The PDK used here is ASAP7 with modified .lib files: the timing, capacitance and power values were changed, while the .lef, .gds and wire RC files are unchanged. All results below are for the modified .lib, and differ from what the original PDK gives.

## src/rtl/drive_cmd_ctrl.sv

```systemverilog
// Debounced IR/tin inputs -> slew-limited duty command and stop/status flags for the PWM stage; stop 1 clk after debounced obstacle, no backpressure.
// Optional DRIVE_CMD_RAMP_EN: defined = ramp 1 LSB per RAMP_DIV clocks; undefined = SLEW loads target in one clock.
module drive_cmd_ctrl #(
  parameter int unsigned DEB_CYCLES     = 16,
  parameter int unsigned DUTY_FAST      = 180,
  parameter int unsigned DUTY_SLOW      = 150,
  parameter int unsigned RAMP_DIV       = 64,
  parameter int unsigned RESTART_CYCLES = 256
) (
  input  logic       clk,
  input  logic       rst,
  input  logic       ir_raw,
  input  logic       tin_raw,
  output logic [7:0] duty,
  output logic       motor_en,
  output logic       obstacle,
  output logic       fast,
  output logic       at_speed
);

  typedef enum logic [2:0] {IDLE, SLEW, RUN, BLOCKED, HOLDOFF} state_t;

  if (DEB_CYCLES < 1 || DEB_CYCLES > 65535 || RAMP_DIV < 1 || RAMP_DIV > 65535 ||
      RESTART_CYCLES < 1 || RESTART_CYCLES > 65535 || DUTY_FAST > 255 || DUTY_SLOW > 255) begin : g_param_chk
    $error("drive_cmd_ctrl: parameter out of range");
  end

  state_t      state, state_nxt;
  logic [7:0]  duty_nxt;
  logic [7:0]  target;
  logic [1:0]  ir_sync, tin_sync;
  logic [15:0] ir_deb_cnt, tin_deb_cnt;
  logic [15:0] hold_cnt;

  always_ff @(posedge clk) begin
    if (rst) begin
      ir_sync     <= '0;
      tin_sync    <= '0;
      ir_deb_cnt  <= '0;
      tin_deb_cnt <= '0;
      obstacle    <= 1'b0;
      fast        <= 1'b0;
    end else begin
      ir_sync  <= {ir_sync[0], ir_raw};
      tin_sync <= {tin_sync[0], tin_raw};
      // Flip only after DEB_CYCLES consecutive mismatching samples.
      if (ir_sync[1] == obstacle) begin
        ir_deb_cnt <= '0;
      end else if (ir_deb_cnt == 16'(DEB_CYCLES - 1)) begin
        ir_deb_cnt <= '0;
        obstacle   <= ir_sync[1];
      end else begin
        ir_deb_cnt <= ir_deb_cnt + 16'd1;
      end
      if (tin_sync[1] == fast) begin
        tin_deb_cnt <= '0;
      end else if (tin_deb_cnt == 16'(DEB_CYCLES - 1)) begin
        tin_deb_cnt <= '0;
        fast        <= tin_sync[1];
      end else begin
        tin_deb_cnt <= tin_deb_cnt + 16'd1;
      end
    end
  end

  assign target = fast ? 8'(DUTY_FAST) : 8'(DUTY_SLOW);

`ifdef DRIVE_CMD_RAMP_EN
  logic [15:0] pre_cnt;
  logic        tick;

  assign tick = (pre_cnt == 16'(RAMP_DIV - 1));

  // Prescaler restarts from zero on every entry into SLEW.
  always_ff @(posedge clk) begin
    if (rst)                                  pre_cnt <= '0;
    else if (state == SLEW && state_nxt == SLEW) pre_cnt <= tick ? 16'd0 : pre_cnt + 16'd1;
    else                                      pre_cnt <= '0;
  end
`endif

  always_comb begin
    state_nxt = state;
    duty_nxt  = duty;
    case (state)
      IDLE: begin
        duty_nxt  = 8'd0;
        state_nxt = obstacle ? BLOCKED : SLEW;
      end
      SLEW: begin
        if (obstacle) begin
          state_nxt = BLOCKED;
          duty_nxt  = 8'd0;
        end else if (duty == target) begin
          state_nxt = RUN;
        end else begin
`ifdef DRIVE_CMD_RAMP_EN
          if (tick) duty_nxt = (duty < target) ? duty + 8'd1 : duty - 8'd1;
`else
          duty_nxt = target;
`endif
        end
      end
      RUN: begin
        if (obstacle) begin
          state_nxt = BLOCKED;
          duty_nxt  = 8'd0;
        end else if (duty != target) begin
          state_nxt = SLEW;
        end
      end
      BLOCKED: begin
        duty_nxt = 8'd0;
        if (!obstacle) state_nxt = HOLDOFF;
      end
      HOLDOFF: begin
        duty_nxt = 8'd0;
        if (obstacle)                                    state_nxt = BLOCKED;
        else if (hold_cnt == 16'(RESTART_CYCLES - 1))    state_nxt = IDLE;
      end
      default: begin
        state_nxt = IDLE;
        duty_nxt  = 8'd0;
      end
    endcase
  end

  always_ff @(posedge clk) begin
    if (rst) begin
      state    <= IDLE;
      duty     <= 8'd0;
      motor_en <= 1'b0;
      at_speed <= 1'b0;
      hold_cnt <= '0;
    end else begin
      state    <= state_nxt;
      duty     <= duty_nxt;
      motor_en <= (state_nxt == SLEW) || (state_nxt == RUN);
      at_speed <= (state_nxt == RUN);
      // Counter only advances while staying in HOLDOFF, so any re-entry starts at zero.
      hold_cnt <= (state == HOLDOFF && state_nxt == HOLDOFF) ? hold_cnt + 16'd1 : 16'd0;
    end
  end

endmodule

```

## config.mk

```make
export PLATFORM = asap7
export DESIGN_NAME = drive_cmd_ctrl
export DESIGN_NICKNAME = d
export VERILOG_FILES = /design/src/rtl/drive_cmd_ctrl.sv
export SDC_FILE = /design/constraint.sdc
export NUM_CORES = 1
export LEC_CHECK = 0
export ABC_AREA = 1
export BUFFER_PORTS_ARGS = -buffer_cell BUFx2_ASAP7_75t_R
export CELL_PAD_IN_SITES_DETAIL_PLACEMENT = 0
export CELL_PAD_IN_SITES_GLOBAL_PLACEMENT = 2
export CORE_MARGIN = 2
export CORE_UTILIZATION = 40
export CORNER = TC
export DETAILED_ROUTE_END_ITERATION = 7
export HOLD_SLACK_MARGIN = 6.0
export PLACE_DENSITY_LB_ADDON = 0.1
export SYNTH_ARGS = -nofsm -noshare
export SYNTH_HDL_FRONTEND = slang
export SYNTH_SLANG_ARGS = --single-unit
export TC_NLDM_LIB_FILES = /design/modified/asap7sc7p5t_AO_RVT_TT_nldm_211120.lib /design/modified/asap7sc7p5t_INVBUF_RVT_TT_nldm_220122.lib /design/modified/asap7sc7p5t_OA_RVT_TT_nldm_211120.lib /design/modified/asap7sc7p5t_SIMPLE_RVT_TT_nldm_211120.lib /design/modified/asap7sc7p5t_SEQ_RVT_TT_nldm_220123.lib
```

## constraint.sdc

```tcl
# times in ps, capacitances in fF
create_clock -name clk -period 450 [get_ports clk]
set_clock_uncertainty 15 [all_clocks]
set_input_delay 90 -clock clk [delete_from_list [all_inputs] [get_ports clk]]
set_output_delay 90 -clock clk [all_outputs]
set_load 3 [all_outputs]
```

## asap7_excerpts/config.mk

```make
# Some lines of asap7/config.mk
# The design's config.mk overrides what is set with ?=.
export DONT_USE_CELLS          = *x1p*_ASAP7* *xp*_ASAP7*
export DONT_USE_CELLS          += SDF* ICG*
export MIN_ROUTING_LAYER       ?= M2
export MIN_CLK_ROUTING_LAYER   ?= M4
export MAX_ROUTING_LAYER       ?= M7
```

## asap7_excerpts/tech.lef

```lef
# Some lines of asap7/lef/asap7_tech_1x_201209.lef
LAYER M2
  TYPE ROUTING ;
  DIRECTION HORIZONTAL ;
  WIDTH 0.018 ;
  PITCH 0.045 0.036 ;
END M2
LAYER M3
  TYPE ROUTING ;
  DIRECTION VERTICAL ;
  PITCH 0.036 ;
  WIDTH 0.018 ;
END M3
LAYER M4
  TYPE ROUTING ;
  DIRECTION HORIZONTAL ;
  PITCH 0.048 ;
  WIDTH 0.024 ;
END M4
LAYER M5
  TYPE ROUTING ;
  DIRECTION VERTICAL ;
  PITCH 0.048 ;
  WIDTH 0.024 ;
END M5
LAYER M6
  TYPE ROUTING ;
  DIRECTION HORIZONTAL ;
  PITCH 0.064 ;
  WIDTH 0.032 ;
END M6
LAYER M7
  TYPE ROUTING ;
  DIRECTION VERTICAL ;
  PITCH 0.064 ;
  WIDTH 0.032 ;
  TYPE ROUTING ;
  DIRECTION VERTICAL ;
END M7
# Some lines of asap7/lef/asap7sc7p5t_28_R_1x_220121a.lef
SITE asap7sc7p5t
  CLASS CORE ;
  SIZE 0.054 BY 0.270 ;
END asap7sc7p5t
```

## asap7_excerpts/setRC.tcl

```tcl
# Some lines of asap7/setRC.tcl
# kohm/um and fF/um, for estimates until the routed wires are extracted.
set_layer_rc -layer M2 -resistance 4.62311E-02 -capacitance 1.84542E-01
set_layer_rc -layer M3 -resistance 3.63251E-02 -capacitance 1.53955E-01
set_layer_rc -layer M4 -resistance 2.03083E-02 -capacitance 1.89434E-01
set_layer_rc -layer M5 -resistance 1.93005E-02 -capacitance 1.71593E-01
set_layer_rc -layer M6 -resistance 1.18619E-02 -capacitance 1.76146E-01
set_layer_rc -layer M7 -resistance 1.25311E-02 -capacitance 1.47030E-01
set_wire_rc -signal -resistance 3.23151E-02 -capacitance 1.73323E-01
set_wire_rc -clock -resistance 5.13971E-02 -capacitance 1.44549E-01
```

## asap7_excerpts/modified/cells.lib

```liberty
/* modified .lib (not the original values) */
/* Excerpt of the modified library that the flow read. It holds, for a selection of cell families,
   the type with the most instances after synthesis of run 1. Some cells of the worst setup path
   after synthesis of run 1 are included. Delay tables are given for some arcs of that path, cut to
   the rows and columns near its slews and loads. The other tables are samples, cut to their first
   index points. Units and nominal conditions, the same in each file, are given once. Everything
   else is left out. */
/* /design/modified/asap7sc7p5t_AO_RVT_TT_nldm_211120.lib (modified) */
library (asap7sc7p5t_AO_RVT_TT_nldm_211120) {
  delay_model : table_lookup;
  capacitive_load_unit (1,ff);
  leakage_power_unit : "1pW";
  time_unit : "1ps";
  voltage_unit : "1V";
  nom_voltage : 0.7;
  lu_table_template (delay_template_7x7_x1) {
    variable_1 : input_net_transition;
    variable_2 : total_output_net_capacitance;
  }
  cell (AOI21x1_ASAP7_75t_R) {
    area : 0.11664;
    leakage_power () {
      value : 54.5924;
    }
    pin (Y) {
      direction : output;
      function : "(!A1 * !B) + (!A2 * !B)";
      timing () {
        related_pin : "A2";
        timing_sense : negative_unate;
        timing_type : combinational;
        cell_rise (delay_template_7x7_x1) {
          index_1 ("5, 10, 20");
          index_2 ("2.88, 5.76");
          values ( \
            "30.8288, 49.2459", \
            "33.1596, 51.6105", \
            "37.6484, 56.0913" \
          );
        }
      }
    }
    pin (A1) {
      direction : input;
      capacitance : 0.756514;
    }
    pin (A2) {
      direction : input;
      capacitance : 0.655037;
    }
    pin (B) {
      direction : input;
      capacitance : 0.771372;
    }
  }
}
/* /design/modified/asap7sc7p5t_INVBUF_RVT_TT_nldm_220122.lib (modified) */
library (asap7sc7p5t_INVBUF_RVT_TT_nldm_211120) {
  lu_table_template (delay_template_7x7_x1) {
    variable_1 : input_net_transition;
    variable_2 : total_output_net_capacitance;
  }
  power_lut_template (power_template_7x7_x1) {
    variable_1 : input_transition_time;
    variable_2 : total_output_net_capacitance;
  }
  cell (BUFx2_ASAP7_75t_R) {
    area : 0.0729;
    leakage_power () {
      value : 73.67;
    }
    pin (Y) {
      direction : output;
      function : "A";
      timing () {
        related_pin : "A";
        timing_sense : positive_unate;
        timing_type : combinational;
        cell_rise (delay_template_7x7_x1) {
          index_1 ("5, 10");
          index_2 ("1.44, 2.88, 5.76");
          values ( \
            "19.8814, 23.7739, 30.7881", \
            "21.9683, 25.779, 32.9218" \
          );
        }
      }
    }
    pin (A) {
      direction : input;
      capacitance : 0.475508;
    }
  }
  cell (INVx1_ASAP7_75t_R) {
    area : 0.04374;
    leakage_power () {
      value : 45.5313;
    }
    pin (Y) {
      direction : output;
      function : "!A";
      internal_power () {
        related_pin : "A";
        rise_power (power_template_7x7_x1) {
          index_1 ("5, 10");
          index_2 ("0.72, 1.44, 2.88");
          values ( \
            "0.108203, 0.111034, 0.112946", \
            "0.103451, 0.106122, 0.10694" \
          );
        }
      }
    }
    pin (A) {
      direction : input;
      capacitance : 0.489743;
    }
  }
  cell (INVx2_ASAP7_75t_R) {
    area : 0.05832;
    pin (Y) {
      direction : output;
      function : "!A";
      timing () {
        related_pin : "A";
        timing_sense : negative_unate;
        timing_type : combinational;
        cell_fall (delay_template_7x7_x1) {
          index_1 ("80, 160, 320");
          index_2 ("1.44, 2.88");
          values ( \
            "31.728, 44.2088", \
            "40.9023, 58.165", \
            "51.6397, 75.1409" \
          );
        }
      }
    }
    pin (A) {
      direction : input;
      capacitance : 0.94232;
    }
  }
}
/* /design/modified/asap7sc7p5t_OA_RVT_TT_nldm_211120.lib (modified) */
library (asap7sc7p5t_OA_RVT_TT_nldm_211120) {
  lu_table_template (delay_template_7x7_x1) {
    variable_1 : input_net_transition;
    variable_2 : total_output_net_capacitance;
  }
  cell (OAI21x1_ASAP7_75t_R) {
    area : 0.11664;
    leakage_power () {
      value : 84.051;
    }
    pin (Y) {
      direction : output;
      function : "(!A1 * !A2) + (!B)";
      timing () {
        related_pin : "A1";
        timing_sense : negative_unate;
        timing_type : combinational;
        cell_rise (delay_template_7x7_x1) {
          index_1 ("5, 10");
          index_2 ("0.72, 1.44, 2.88");
          values ( \
            "18.1836, 23.1993, 33.1535", \
            "20.8535, 25.9195, 35.9366" \
          );
        }
      }
    }
    pin (A1) {
      direction : input;
      capacitance : 0.912168;
    }
    pin (A2) {
      direction : input;
      capacitance : 0.781048;
    }
    pin (B) {
      direction : input;
      capacitance : 1.02557;
    }
  }
}
/* /design/modified/asap7sc7p5t_SIMPLE_RVT_TT_nldm_211120.lib (modified) */
library (asap7sc7p5t_SIMPLE_RVT_TT_nldm_211120) {
  lu_table_template (delay_template_7x7_x1) {
    variable_1 : input_net_transition;
    variable_2 : total_output_net_capacitance;
  }
  power_lut_template (power_template_7x7_x1) {
    variable_1 : input_transition_time;
    variable_2 : total_output_net_capacitance;
  }
  cell (AND2x4_ASAP7_75t_R) {
    area : 0.1458;
    pin (Y) {
      direction : output;
      function : "(A * B)";
      timing () {
        related_pin : "B";
        timing_sense : positive_unate;
        timing_type : combinational;
        cell_fall (delay_template_7x7_x1) {
          index_1 ("5, 10, 20, 40");
          index_2 ("2.88, 5.76");
          values ( \
            "21.6131, 25.1909", \
            "23.5447, 27.1618", \
            "27.8307, 31.44", \
            "35.2946, 38.9788" \
          );
        }
      }
    }
    pin (A) {
      direction : input;
      capacitance : 0.889853;
    }
    pin (B) {
      direction : input;
      capacitance : 0.858183;
    }
  }
  cell (AND3x1_ASAP7_75t_R) {
    area : 0.08748;
    leakage_power () {
      value : 51.3876;
    }
    pin (Y) {
      direction : output;
      function : "(A * B * C)";
      internal_power () {
        related_pin : "C";
        rise_power (power_template_7x7_x1) {
          index_1 ("5, 10");
          index_2 ("0.72, 1.44, 2.88");
          values ( \
            "0.114418, 0.119409, 0.124774", \
            "0.110656, 0.115418, 0.120815" \
          );
        }
      }
    }
    pin (A) {
      direction : input;
      capacitance : 0.513087;
    }
    pin (B) {
      direction : input;
      capacitance : 0.481123;
    }
    pin (C) {
      direction : input;
      capacitance : 0.480492;
    }
  }
  cell (NAND2x1_ASAP7_75t_R) {
    area : 0.08748;
    leakage_power () {
      value : 58.3907;
    }
    pin (Y) {
      direction : output;
      function : "(!A) + (!B)";
      timing () {
        related_pin : "A";
        timing_sense : negative_unate;
        timing_type : combinational;
        cell_rise (delay_template_7x7_x1) {
          index_1 ("5, 10");
          index_2 ("0.72, 1.44, 2.88");
          values ( \
            "18.1599, 23.3473, 33.4649", \
            "21.1619, 26.5195, 36.6033" \
          );
        }
      }
    }
    pin (A) {
      direction : input;
      capacitance : 0.81195;
    }
    pin (B) {
      direction : input;
      capacitance : 0.812071;
    }
  }
  cell (NOR2x1_ASAP7_75t_R) {
    area : 0.08748;
    leakage_power () {
      value : 42.6727;
    }
    pin (Y) {
      direction : output;
      function : "(!A * !B)";
    }
    pin (A) {
      direction : input;
      capacitance : 1.0314;
    }
    pin (B) {
      direction : input;
      capacitance : 1.0477;
    }
  }
  cell (NOR2x2_ASAP7_75t_R) {
    area : 0.1458;
    pin (Y) {
      direction : output;
      function : "(!A * !B)";
      timing () {
        related_pin : "A";
        timing_sense : negative_unate;
        timing_type : combinational;
        cell_fall (delay_template_7x7_x1) {
          index_1 ("20, 40, 80");
          index_2 ("2.88, 5.76");
          values ( \
            "30.8809, 39.979", \
            "41.1914, 52.6283", \
            "55.0146, 70.9433" \
          );
        }
      }
    }
    pin (A) {
      direction : input;
      capacitance : 1.98871;
    }
    pin (B) {
      direction : input;
      capacitance : 2.11235;
    }
  }
  cell (OR4x1_ASAP7_75t_R) {
    area : 0.10206;
    leakage_power () {
      value : 40.8604;
    }
    pin (Y) {
      direction : output;
      function : "(A) + (B) + (C) + (D)";
      timing () {
        related_pin : "A";
        timing_sense : positive_unate;
        timing_type : combinational;
        cell_rise (delay_template_7x7_x1) {
          index_1 ("5, 10, 20");
          index_2 ("0.72, 1.44, 2.88");
          values ( \
            "27.128, 33.29, 44.9943", \
            "30.5347, 36.6676, 48.3827", \
            "36.3937, 42.5302, 54.2606" \
          );
        }
      }
    }
    pin (A) {
      direction : input;
      capacitance : 0.417322;
    }
    pin (B) {
      direction : input;
      capacitance : 0.386298;
    }
    pin (C) {
      direction : input;
      capacitance : 0.383444;
    }
    pin (D) {
      direction : input;
      capacitance : 0.397062;
    }
  }
  cell (TIELOx1_ASAP7_75t_R) {
    area : 0.04374;
    leakage_power () {
      value : 1.15891;
    }
    pin (L) {
      direction : output;
      function : "0";
    }
  }
  cell (XOR2x2_ASAP7_75t_R) {
    area : 0.16038;
    leakage_power () {
      value : 162.721;
    }
    pin (Y) {
      direction : output;
      function : "(A * !B) + (!A * B)";
      timing () {
        related_pin : "A";
        timing_sense : positive_unate;
        timing_type : combinational;
        when : "!B";
        cell_rise (delay_template_7x7_x1) {
          index_1 ("5, 10, 20");
          index_2 ("1.44, 2.88, 5.76");
          values ( \
            "31.5803, 36.9362, 46.1153", \
            "33.2341, 38.5863, 47.7653", \
            "36.3006, 41.6279, 50.7748" \
          );
        }
      }
    }
    pin (A) {
      direction : input;
      capacitance : 0.681419;
    }
    pin (B) {
      direction : input;
      capacitance : 0.719303;
    }
  }
}
/* /design/modified/asap7sc7p5t_SEQ_RVT_TT_nldm_220123.lib (modified) */
library (asap7sc7p5t_SEQ_RVT_TT_nldm_220123) {
  lu_table_template (delay_template_7x7) {
    variable_1 : input_net_transition;
    variable_2 : total_output_net_capacitance;
  }
  power_lut_template (passive_power_template_7x1) {
    variable_1 : input_transition_time;
  }
  cell (DFFHQNx1_ASAP7_75t_R) {
    area : 0.2916;
    leakage_power () {
      value : 170.005;
    }
    pin (QN) {
      direction : output;
      function : "IQN";
      timing () {
        related_pin : "CLK";
        timing_sense : non_unate;
        timing_type : rising_edge;
        cell_rise (delay_template_7x7) {
          index_1 ("5, 10");
          index_2 ("1.44, 2.88, 5.76");
          values ( \
            "70.9091, 81.782, 100.013", \
            "73.2809, 84.1561, 102.385" \
          );
        }
      }
    }
    pin (CLK) {
      direction : input;
      capacitance : 0.469989;
      internal_power () {
        when : "(!D * !QN)";
        fall_power (passive_power_template_7x1) {
          index_1 ("5, 10");
          values ( \
            "0.568099, 0.564701" \
          );
        }
      }
    }
    pin (D) {
      direction : input;
      capacitance : 0.553234;
    }
    ff (IQN,IQNN) {
      clocked_on : "CLK";
      next_state : "!D";
    }
  }
}
```

(results with the modified .lib)
# Word-level counts from Yosys, hierarchy flattened
# Cells that the tools add are included.
dict set report word_totals {
  reg_bits 67
  in_bits 4
  output_inout_bits 12
  elab_cells 56
}
dict set report op_classes {
  addsub 3
  n_eq_ne 16
  n_mux 14
  bitwise 3
  reduce_logical 9
}
# operator n
set op_table {}
lappend op_table {{adder 16 x 1 -> 16 bit, second input constant} 3}
lappend op_table {{== test 16 x 4 -> 1 bit, second input constant} 2}
lappend op_table {{two-way mux 8 bit} 3}
lappend op_table {{two-way mux 3 bit} 7}
lappend op_table {{== test 16 x 8 -> 1 bit, second input constant} 1}
lappend op_table {{case mux 8 bit (2 select lines)} 1}
lappend op_table {{case mux 3 bit (5 select lines)} 1}
lappend op_table {{== test 3 x 2 -> 1 bit, second input constant} 3}
lappend op_table {{== test 8 bit} 1}
lappend op_table {{!= test 8 bit} 1}
lappend op_table {{== test 3 x 1 -> 1 bit, second input constant} 2}
lappend op_table {{== test 3 bit, second input constant} 2}
lappend op_table {{two-way mux 6 bit} 1}
lappend op_table {{AND reduction 2 bit} 3}
lappend op_table {{OR reduction 3 bit} 2}
lappend op_table {{zero test 3 bit} 1}
lappend op_table {{!= test 3 bit, second input constant} 1}
lappend op_table {{NOT 1 bit} 3}
lappend op_table {{== test 1 bit} 2}
lappend op_table {{two-way mux 2 bit} 1}
lappend op_table {{!= test 2 bit, second input constant} 1}
lappend op_table {{OR reduction 2 bit} 1}
lappend op_table {{logical AND 1 bit} 1}
lappend op_table {{logical OR 1 bit} 1}

# Depth between registers and ports, before layout
# Gate-level depths: netlist of run 1.
dict set report depth {
  depth_word 9
  ltp_mapped 7
  ltp_nobuf 7
}

# Worst setup path after synthesis of run 1
# OpenSTA, ideal clock, no wires.
dict set report synth_path {
  kind {reg-to-reg}
  start {register tin_deb_cnt[0]}
  end {register tin_deb_cnt[1]}
  setup_ps 27.3
  arrival_time_ps 351.8
  t_required_ps 407.7
  setup_slack_ps 55.8
  path_stages_with_launch 8
  n_path_buf 0
  period_less_slack_ps 394.2
  path_cell_list {DFFHQNx1 NOR2x2 AND2x4 AND2x4 AOI21x1 INVx2 AO21x2 NOR2x2}
}
dict set report synth_between {
  elab_chain_len 2
  word_cells_on_any_way 3
  classes_between {add/sub (1); eq/ne (1); reduce/logical (1)}
}
# element line_no
set synth_lines {}
lappend synth_lines {{from (decl)} 32} ;# logic [15:0] ir_deb_cnt, tin_deb_cnt;
lappend synth_lines {{from (signal assigned)} 61} ;# tin_deb_cnt <= tin_deb_cnt + 16'd1;
lappend synth_lines {{branches (longest 2 deep; another with adder 16 x 1 -> 16 bit)} --}
# Several ways; the timed one is not identified.
# A chain may end at the register's enable or synchronous reset.

# Final worst setup path of run 1
dict set report layout_path {
  start {register tin_deb_cnt[0]}
  end {register tin_deb_cnt[6]}
}
# Same word-level chain as after synthesis.

# Cells and area after synthesis of run 1, for the excerpt's cell types
# cell n total_area_um2
set synth_cell_usage {}
lappend synth_cell_usage {INVx1 67 2.931}
lappend synth_cell_usage {DFFHQNx1 62 18.079}
lappend synth_cell_usage {AND3x1 48 4.199}
lappend synth_cell_usage {NAND2x1 24 2.100}
lappend synth_cell_usage {NOR2x1 23 2.012}
lappend synth_cell_usage {AOI21x1 21 2.449}
lappend synth_cell_usage {XOR2x2 9 1.443}
lappend synth_cell_usage {OAI21x1 9 1.050}
lappend synth_cell_usage {BUFx2 8 0.583}
lappend synth_cell_usage {INVx2 4 0.233}
lappend synth_cell_usage {AND2x4 2 0.292}
lappend synth_cell_usage {NOR2x2 2 0.292}
lappend synth_cell_usage {OR4x1 1 0.102}
lappend synth_cell_usage {TIELOx1 1 0.044}
lappend synth_cell_usage {{types not in the excerpt (17)} 86 8.981}
lappend synth_cell_usage {{all cells} 367 44.790}

# Worst setup path after synthesis of run 1, arc by arc
# OpenSTA, ideal clock, no wires.
dict set report synth_launch {
  kind {reg-to-reg}
  launch_clk_at_ps 0.0
}
# cell arc edges input_transition_ps fanout output_load_fF arc_delay_ps out_arrival_ps
set synth_path_arcs {}
lappend synth_path_arcs {DFFHQNx1 {CLK to QN} {rise to rise} 0.0 4 3.21 81.5 81.5}
lappend synth_path_arcs {NOR2x2 {A to Y} {rise to fall} 54.6 3 3.23 47.8 129.3}
lappend synth_path_arcs {AND2x4 {A to Y} {fall to fall} 49.4 6 3.59 40.7 170.0}
lappend synth_path_arcs {AND2x4 {B to Y} {fall to fall} 14.4 3 2.09 24.4 194.4}
lappend synth_path_arcs {AOI21x1 {A2 to Y} {fall to rise} 10.0 6 5.39 49.2 243.6}
lappend synth_path_arcs {INVx2 {A to Y} {rise to fall} 88.4 2 1.16 30.2 273.8}
lappend synth_path_arcs {AO21x2 {B to Y} {fall to fall} 37.2 1 2.10 57.8 331.6}
lappend synth_path_arcs {NOR2x2 {B to Y} {fall to rise} 24.0 1 0.55 20.2 351.8}
dict set report synth_capture {
  arrival_time_ps 351.8
  t_required_ps 407.7
  setup_slack_ps 55.8
}

(results with the modified .lib)
==> summary.txt, run 1 <==
Run status
  • Outcome: finished clean

Drt
  • Routed WL: 638 um
  • Detailed-route DRC error count: 0
  • Wire per inst: 1.37 um
  • Drt via density: 5.76
  • First drt pass iteration count: 2
  • Via count: 2682
  • 1st-iter DRT viols: 80
  • ANT nets after route: 0

Worst setup path
  • Crit path capture type: register
  • Worst path cell trace: NOR2x2 -> AND2x4 -> NAND2x1 -> NOR2x1 -> INVx1 -> OAI21x1 -> AOI21x1
  • CP arrival: 441 ps
  • CP Data Required Time: 485 ps
  • Startpoint Class: register
  • Max FO, Critical Path: 6
  • Crit-path slowest cell: DFFHQNx1
  • Largest stage delay, worst path: 101 ps
  • Crit path kind: register to register

Clock network
  • CTS tree: done
  • Post-CTS setup buffer count: 0
  • Insertion delay to the later sink of the worst-skew pair: 72 ps
  • H-tree Lvls: 3
  • Clock buffer depth: 2
  • Root Buffer: BUFx2
  • Clk slew on worst S/H paths: 39 ps
  • Num CTS Buffers: 9
  • CTS sink count: 62

Floorplanning
  • Die area: 213 um2
  • Core ar.: 107 um2
  • Ports: 16
  • Initial core utilization: 0.417
  • Die Span Y: 14.6 um
  • Row count: 38
  • Die width: 14.6 um

Global routing
  • Global route hottest layer: M2
  • GR Util M4: 0.0148
  • Total grt overflow: 0
  • Vias in the first global route: 2635
  • Overall Global Routing Usage: 0.0392
  • First-pass GRT wire length: 1110 um
  • Largest net degree at the start of global routing: 17
  • M2 Track Usage GR: 0.0904
  • M3 GRT Util: 0.0706

Timing
  • Tcrit/Tclk final: 0.903
  • Setup TNS: 0 ps
  • Slew margin rel.: 0.785
  • Final Hold Fails: 0
  • Final Max Tran Viols: 0
  • Hold slack: 31.6 ps
  • Post-layout min period: 407 ps
  • Maximum clock frequency: 2460 MHz
  • Actual slew at the worst max-slew pin: 68.8 ps
  • Count of final setup violators: 0
  • RSZ-0062 raised after global routing: false
  • Setup WS post-layout: 43.5 ps

Synthesis
  • Mapped Cells: 367
  • Cell taking the most area after synthesis: DFFHQNx1
  • Main area contributors after synthesis: DFFHQNx1, AND3x1, INVx1
  • Yosys warns: 1
  • Netlist cell types: 31
  • Top cells by count, synth: INVx1, DFFHQNx1, AND3x1, AND2x2, NAND2x1
  • Most used DFF post-synth: DFFHQNx1
  • Cell with the most instances after synthesis: INVx1
  • Synth top area share: 0.404
  • Asr flop ratio synth: 0
  • Synth Cell Area: 44.8 um2
  • Avg Inst Size Synth: 0.122 um2
  • Register area share after synthesis: 0.404
  • Synth Register Bits: 62

Flow run
  • Max-cap check violation count: 0

Cells and area
  • Design Area, Final: 48.5 um2
  • Share of cells above drive strength 1: 0.246
  • ANT cells: 0
  • Area Growth Syn to Fin: 8.30%
  • FILL cells: 601
  • Nets: 389

Placed design
  • Gpl congestion: 0.515
  • HPWL Detailed: 473 um
  • Pre-CTS setup slack: 41.2 ps
  • PortBufs: 12
  • DP Area: 47.2 um2

Min path
  • HP Class: input pin to register

Pwr
  • PD cells: 5290 nW/um2
  • Leakage Power: 0.0278 uW
  • VDD IR-drop max: 1.73 mV
  • Total power: 257 uW
==> flip-flops by register name, indices dropped and copies added, names as in the netlist <==
name and cells:
hold_cnt 16, duty 3, obstacle 1, tin_deb_cnt 16, tin_sync 2, ir_sync 2
motor_en 1, state 3, at_speed 1, ir_deb_cnt 16, fast 1
==> power breakdown <==
| part | internal [uW] | total, uW | switching, uW | leakage (uW) |
|---|---|---|---|---|
| Sequential | 161 | 162 | 0.974 | 0.0101 |
| Combinational | 4.78 | 11.1 | 6.34 | 0.0170 |
| Clock | 25.1 | 83.5 | 58.4 | 0.000769 |
==> cell type report <==
cell class | instances | area (um2) | share of cell area
well taps | 76 | 2.22 | 0.0457
clock inverters | 5 | 0.379 | 0.00781
flip-flops and latches | 62 | 18.1 | 0.373
multi-input cells | 220 | 22.4 | 0.461
clock buffers | 11 | 0.802 | 0.0165
repair buffers | 17 | 1.28 | 0.0265
inverters | 72 | 3.27 | 0.0673
tie cells | 3 | 0.131 | 0.00271
==> final timing paths <==
kind	start	end	slack, ps	depth (start not counted)
setup / recovery	tin_deb_cnt[0]	tin_deb_cnt[6]	43	7
hold / removal	rst	duty[4]	32	2
setup reg to reg	tin_deb_cnt[0]	tin_deb_cnt[6]	43	7
hold reg to reg	ir_sync[0]	ir_sync[1]	63	1
==> cell usage in the layout, fill, tap and decap left out, drive strengths merged, types with 12 or more instances in the layout <==
cell	instances
BUF	28
AO21	18
DFFHQN	62
NOR2	25
AND3	53
INV	77
AND2	32
AND4	12
NAND2	24
AOI21	21
==> stage by stage <==
step / instances / utilization
2_1_floorplan: 369 / -
3_3_place_gp: 448 / 0.439
3_5_place_dp: 448 / 0.439
4_1_cts: 464 / 0.450
5_1_grt: 466 / 0.451
6_report: 466 / 0.451
==> repair_timing <==
action	CTS	global route
hold endpoints to repair	0	2
hold buffers	0	2
resized for setup	0	0
endpoints found under the setup margin	0	0
==> cell families after synthesis <==
group / Yosys count / synth area share
simple gates: 154 / 0.328
flops: 62 / 0.404
xor+xnor: 11 / 0.0394
buf+inv: 84 / 0.0964
compound gates: 55 / 0.132
other cells: 1 / 0.000977
==> critical path, delay by kind of cell, from the launching register on <==
kind                   cells  cell delay, ps
buffers and inverters      1              45
flip-flops                 1             101
AO/OA/AOI/OAI              2              56
AND/OR/NAND/NOR            4             167
==> metal layers <==
metal / vias up / routed length, um
M6: 0 / 0
M2: 1421 / 299
M4: 20 / 27
M5: 0 / 20
M7: - / 0
M3: 45 / 291
M1: 1196 / -
Note: power is estimated with default switching activity, not from simulation.
==> inputs of run 2 (changes only) <==
--- a/config.mk
+++ b/config.mk
@@ -6,13 +6,14 @@
 export NUM_CORES = 1
 export LEC_CHECK = 0
 export ABC_AREA = 1
-export BUFFER_PORTS_ARGS = -buffer_cell BUFx2_ASAP7_75t_R
+export CAP_MARGIN = 20
 export CELL_PAD_IN_SITES_DETAIL_PLACEMENT = 0
 export CELL_PAD_IN_SITES_GLOBAL_PLACEMENT = 2
 export CORE_MARGIN = 2
-export CORE_UTILIZATION = 40
+export CORE_UTILIZATION = 44
 export CORNER = TC
 export DETAILED_ROUTE_END_ITERATION = 7
+export DONT_BUFFER_PORTS = 1
 export HOLD_SLACK_MARGIN = 6.0
 export PLACE_DENSITY_LB_ADDON = 0.1
 export SYNTH_ARGS = -nofsm -noshare
==> constraint.sdc (replaced) <==
# times in ps, capacitances in fF
create_clock -name clk -period 480 [get_ports clk]
set_clock_uncertainty 15 [all_clocks]
set_input_delay 96 -clock clk [delete_from_list [all_inputs] [get_ports clk]]
set_output_delay 96 -clock clk [all_outputs]
set_load 3 [all_outputs]
(results with the modified .lib)
==> run 2 against run 1 <==
Hold slack lost 8.7 ps. Largest power group unchanged. Maximum frequency shrank 4.5%. Register-to-register slack gained 11 ps. Global-route usage grew 0.38 points. Clock power shrank 10%. Critical path type unchanged.
==> summary.txt, run 2 (synthesized netlist as in run 1, its figures left out) <==
Run status
  • Outcome: finished clean

Drt
  • 1st-iter DRT viols: 41 (-49%)
  • First drt pass iteration count: 2 (unchanged)
  • Routed WL: 644 um (+0.94%)
  • Wire per inst: 1.42 um (+4.1%)
  • Via count: 2667 (-0.56%)
  • Detailed-route DRC error count: 0 (unchanged)
  • ANT nets after route: 0 (unchanged)
  • Drt via density: 5.90 (+2.5%)

Timing
  • Tcrit/Tclk final: 0.887 (-0.0162)
  • Final Max Tran Viols: 0 (unchanged)
  • Post-layout min period: 426 ps (+19.3 ps)
  • RSZ-0062 raised after global routing: false
  • Maximum clock frequency: 2350 MHz (-4.5%)
  • Setup TNS: 0 ps (unchanged)
  • Actual slew at the worst max-slew pin: 108 ps (+39.3 ps)
  • Count of final setup violators: 0 (unchanged)
  • Final Hold Fails: 0 (unchanged)
  • Slew margin rel.: 0.662 (-0.123)

Clock network
  • Num CTS Buffers: 9 (unchanged)
  • Clk slew on worst S/H paths: 37 ps (-2 ps)
  • H-tree Lvls: 3 (unchanged)
  • CTS sink count: 62 (unchanged)
  • Root Buffer: BUFx2
  • CTS tree: done
  • Insertion delay to the later sink of the worst-skew pair: 71 ps (about the same)
  • Clock buffer depth: 2 (unchanged)

Pwr
  • PD cells: 4960 nW/um2 (-6.3%)
  • Leakage Power: 0.0274 uW (-1.6%)
  • VDD IR-drop max: 1.43 mV (-17%)
  • Total power: 236 uW (-7.9%)

Cells and area
  • Commonest non-fill, non-tap cell in the layout: INVx1
  • FILL cells: 527 (-12%)
  • Post-Layout Cell Count: 452 (-3.0%)
  • Share of cells above drive strength 1: 0.226 (-0.0198)
  • ANT cells: 0 (unchanged)
  • Register Area: 18.1 um2 (unchanged)
  • Top Registers: hold_cnt x16, ir_deb_cnt x16, tin_deb_cnt x16
  • Most frequent cells in the layout: INVx1, DFFHQNx1, AND3x1, AND2x2, NAND2x1
  • Multi-input gate area: 22.4 um2 (unchanged)
  • Area Growth Syn to Fin: 6.44%
  • Nets: 380 (-2.3%)
  • Final Core Density: 0.491 (+0.0397)

Global routing
  • Vias in the first global route: 2734 (+3.8%)
  • Overall Global Routing Usage: 0.0430 (+0.00379)
  • Largest net degree at the start of global routing: 15 (-2)
  • Total grt overflow: 0 (unchanged)
  • First-pass GRT wire length: 1140 um (+3.4%)

Worst setup path
  • Largest stage delay, worst path: 98 ps (-3 ps)
  • Critical path launch point: obstacle
  • WP buf/inv: 2 (+1)
  • Startpoint Class: register
  • Crit-path slowest cell: OR4x1
  • FF-to-FF End: hold_cnt[8]
  • Crit path capture type: register
  • Levels on crit path: 5 (-2)
  • Crit path max-delay family: compound AO/OA/AOI/OAI gates
  • Worst Reg2Reg Path Length in Cells: 5 (-2)
  • Critical Path Sink: hold_cnt[8]
  • Crit path kind: register to register
  • Max FO, Critical Path: 9 (+3)
  • CP Data Required Time: 518 ps (+33 ps)
  • Origin of the critical flop-to-flop path: obstacle
  • R2r setup slk: 54 ps (+11 ps)
  • Worst path cell trace: INVx5 -> OR4x1 -> AOI21x1 -> BUFx3 -> OA21x2
  • CP arrival: 463 ps (+22 ps)

Placed design
  • PortBufs: 0 (-12)
  • Placed Cells: 434 (-3.1%)
  • HPWL Detailed: 473 um (-0.11%)
  • Gpl congestion: 0.507 (-1.5%)

Floorplanning
  • Die width: 14.1 um (-3.4%)
  • Die Span Y: 14.1 um (-3.4%)
  • Die area: 199 um2 (-6.6%)
  • Initial core utilization: 0.461 (+0.0445)
  • Row count: 36 (-5.3%)
  • Ports: 16 (unchanged)
  • Core ar.: 97.1 um2 (-9.7%)

Flow run
  • Max-cap check violation count: 0 (unchanged)

Min path
  • HP Class: input pin to register
## run 2: changes by cell type in the layout (fill, tap and decap cells not counted)
cell and delta:
INVx4 -2, BUFx3 +2, INVx5 +1, BUFx2 -13, INVx3 +1, INVx2 +1
## run 2: report_power, final
| part | switching (uW) | internal [uW] |
|---|---|---|
| clock | 54.1 | 20.7 |
| combinational | 5.66 | 3.91 |
| sequential | 0.943 | 151 |
| total | 60.7 | 176 |
## run 2: worst min path at each step
stage	start	end	slack, ps	cells past startpoint
2_1_floorplan	ir_deb_cnt[6]	ir_deb_cnt[6]	63	1
3_3_place_gp	ir_deb_cnt[6]	ir_deb_cnt[6]	69	1
3_5_place_dp	ir_sync[0]	ir_sync[1]	68	1
4_1_cts	ir_raw	ir_sync[0]	19	2
5_1_grt	tin_raw	tin_sync[0]	14	2
6_report	ir_raw	ir_sync[0]	23	2
## run 2: repair_timing
action,4_1_cts,5_1_grt
gates resized for setup,0,0
hold endpoints to repair,9,0
setup buffers,0,0
hold buffers,3,0
## run 2: area by class of cell
cell class,count,area share
clock buffer,9,0.0138
clock inverter,6,0.00917
inverter,72,0.0685
multi-input combinational,220,0.469
sequential,62,0.379
tap,72,0.0440
tie,3,0.00275
timing repair buffer,8,0.0138
## run 2: worst register-to-register path, stage delays in order (launching register included)
cell      delay, ps
DFFHQNx1         95
INVx5            29
OR4x1            98
AOI21x1          76
BUFx3            51
OA21x2           45
## run 2: stage by stage
| stage | hold slack, ps | area [um2] | setup WS [ps] |
|---|---|---|---|
| detailed placement | 68.0 | 46.4 | 55.8 |
| global route | 14.0 | 47.7 | 35.4 |
| CTS | 18.5 | 47.7 | 51.9 |
| floorplan | 63.0 | 44.9 | 85.8 |
| finish | 22.9 | 47.7 | 54.2 |
| global placement | 68.6 | 46.4 | 62.7 |
## run 2: metal layers
metal	vias to the layer above	GRT usage	routed length (um)
M2	1426	0.0937	287
M3	44	0.0831	308
M5	0	0.0184	18
M6	0	0	0
M4	20	0.0150	30
M7	-	0	0
M1	1177	-	-
==> inputs of run 3 (changes only) <==
--- a/config.mk
+++ b/config.mk
@@ -16,6 +16,7 @@
 export DONT_BUFFER_PORTS = 1
 export HOLD_SLACK_MARGIN = 6.0
 export PLACE_DENSITY_LB_ADDON = 0.1
+export RECOVER_POWER = 25
 export SYNTH_ARGS = -nofsm -noshare
 export SYNTH_HDL_FRONTEND = slang
 export SYNTH_SLANG_ARGS = --single-unit
(results with the modified .lib)
==> run 3 against run 2 <==
Sequential power about the same. Combinational power down 0.6%. Largest cell class unchanged. Non-clock buffer count unchanged. Critical endpoint unchanged.
==> summary.txt, run 3 (synthesized netlist as in run 1, its figures left out) <==
Drt
  • ANT nets after route: 0 (unchanged)
  • Drt via density: 5.90 (about the same)
  • 1st-iter DRT viols: 41 (unchanged)
  • Wire per inst: 1.42 um (unchanged)
  • Wire length on M4: 30 um (unchanged)
  • Via count: 2668 (+0.037%)
  • First drt pass iteration count: 2 (unchanged)
  • Detailed-route DRC error count: 0 (unchanged)
  • Routed wl M3: 308 um (unchanged)
  • Routed WL: 644 um (unchanged)
  • WL M2: 286 um (-0.35%)

Min path
  • Worst hold stages: 2 (unchanged)
  • HP Class: input pin to register

Clock network
  • Post-CTS setup buffer count: 0 (unchanged)
  • Clock buffer depth: 2 (unchanged)
  • Num CTS Buffers: 9 (unchanged)
  • Clk slew on worst S/H paths: 37 ps (about the same)
  • # resized after CTS: 0 (unchanged)
  • Insertion delay to the later sink of the worst-skew pair: 71 ps (about the same)
  • CTS sink count: 62 (unchanged)
  • Hold buffers post-CTS: 3 (unchanged)
  • CTS tree: done
  • Root Buffer: BUFx2
  • H-tree Lvls: 3 (unchanged)

Floorplanning
  • Die area: 199 um2 (unchanged)
  • Core ar.: 97.1 um2 (unchanged)
  • Initial core utilization: 0.461 (unchanged)
  • Ports: 16 (unchanged)
  • Row count: 36 (unchanged)
  • Die width: 14.1 um (unchanged)
  • Die Span Y: 14.1 um (unchanged)

Worst setup path
  • Max FO, Critical Path: 9 (unchanged)
  • Startpoint Class: register
  • Crit path capture type: register
  • Crit path kind: register to register
  • CP arrival: 463 ps (about the same)
  • CP Data Required Time: 518 ps (about the same)
  • Worst Reg2Reg Path Length in Cells: 5 (unchanged)

Timing
  • Hold slack: 22.9 ps (-0.00630 ps)
  • Final Hold Fails: 0 (unchanged)
  • Actual slew at the worst max-slew pin: 108 ps (+0.00540 ps)
  • Count of final setup violators: 0 (unchanged)
  • Maximum clock frequency: 2350 MHz (+0.20%)
  • Final Max Tran Viols: 0 (unchanged)
  • Tcrit/Tclk final: 0.885 (-0.00181)
  • RSZ-0062 raised after global routing: false
  • Slew margin rel.: 0.662 (about the same)
  • Setup TNS: 0 ps (unchanged)
  • Setup WS post-layout: 55.0 ps (+0.870 ps)
  • Post-layout min period: 425 ps (-0.870 ps)

Global routing
  • Largest net degree at the start of global routing: 15 (unchanged)
  • First-pass GRT wire length: 1140 um (unchanged)
  • Total grt overflow: 0 (unchanged)
  • Overall Global Routing Usage: 0.0430 (unchanged)
  • Vias in the first global route: 2734 (unchanged)

Cells and area
  • FILL cells: 526 (-0.19%)
  • Share of cells above drive strength 1: 0.221 (-0.00526)
  • Most frequent cells in the layout: INVx1, DFFHQNx1, AND3x1, AND2x2
  • ANT cells: 0 (unchanged)
  • Area Growth Syn to Fin: 6.22%
  • Nets: 380 (unchanged)
  • Commonest non-fill, non-tap cell in the layout: INVx1
  • Top Registers: hold_cnt x16, ir_deb_cnt x16, tin_deb_cnt x16

Placed design
  • HPWL Detailed: 473 um (unchanged)
  • Gpl congestion: 0.507 (unchanged)
  • Pre-CTS setup slack: 55.8 ps (unchanged)
  • PortBufs: 0 (unchanged)

Pwr
  • PD cells: 4970 nW/um2 (+0.17%)
  • VDD IR-drop max: 1.43 mV (about the same)
  • Leakage Power: 0.0273 uW (-0.38%)

Run status
  • Outcome: finished clean

Flow run
  • Max-cap check violation count: 0 (unchanged)
-- run 3: report_power, final --
group / internal [uW] / switching (uW)
sequential: 151 / 0.914
clock: 20.7 / 54.1
combinational: 3.85 / 5.65
-- run 3: worst paths after layout --
| check | start | end | slack [ps] |
|---|---|---|---|
| max | obstacle | hold_cnt[8] | 55 |
| min | ir_raw | ir_sync[0] | 23 |
| max reg2reg | obstacle | hold_cnt[8] | 55 |
| min reg2reg | tin_sync[0] | tin_sync[1] | 65 |
-- run 3: per-layer routing --
metal	GRT usage	share of wire	up-vias
M4	0.0150	0.047	20
M2	0.0937	0.44	1424
M3	0.0831	0.48	47
M6	0	0	0
M5	0.0184	0.028	0
M1	-	-	1177
M7	0	0	-
-- run 3: worst max-delay path: stages, from the launching register on --
cell      delay (ps)
DFFHQNx1          94
INVx5             29
OR4x1             98
AOI21x1           75
BUFx3             50
OA21x2            44
-- run 3: layout make-up --
cell class                 instances  area, um2  area share
multi-input combinational        220       22.3       0.469
inverter                          72       3.25      0.0683
tap                               72       2.10      0.0441
clock inverter                     6      0.437     0.00919
tie                                3      0.131     0.00276
clock buffer                       9      0.656      0.0138
sequential                        62       18.1       0.380
timing repair buffer               8      0.627      0.0132
-- run 3: metrics by stage --
step | power [uW] | utilization | cells | area (um2)
finish | 236 | 0.490 | 452 | 47.6
global route | 245 | 0.490 | 452 | 47.6
CTS | 239 | 0.491 | 452 | 47.7
detailed placement | 168 | 0.477 | 434 | 46.4
global placement | 168 | 0.477 | 434 | 46.4
floorplan | 168 | - | 369 | 44.9
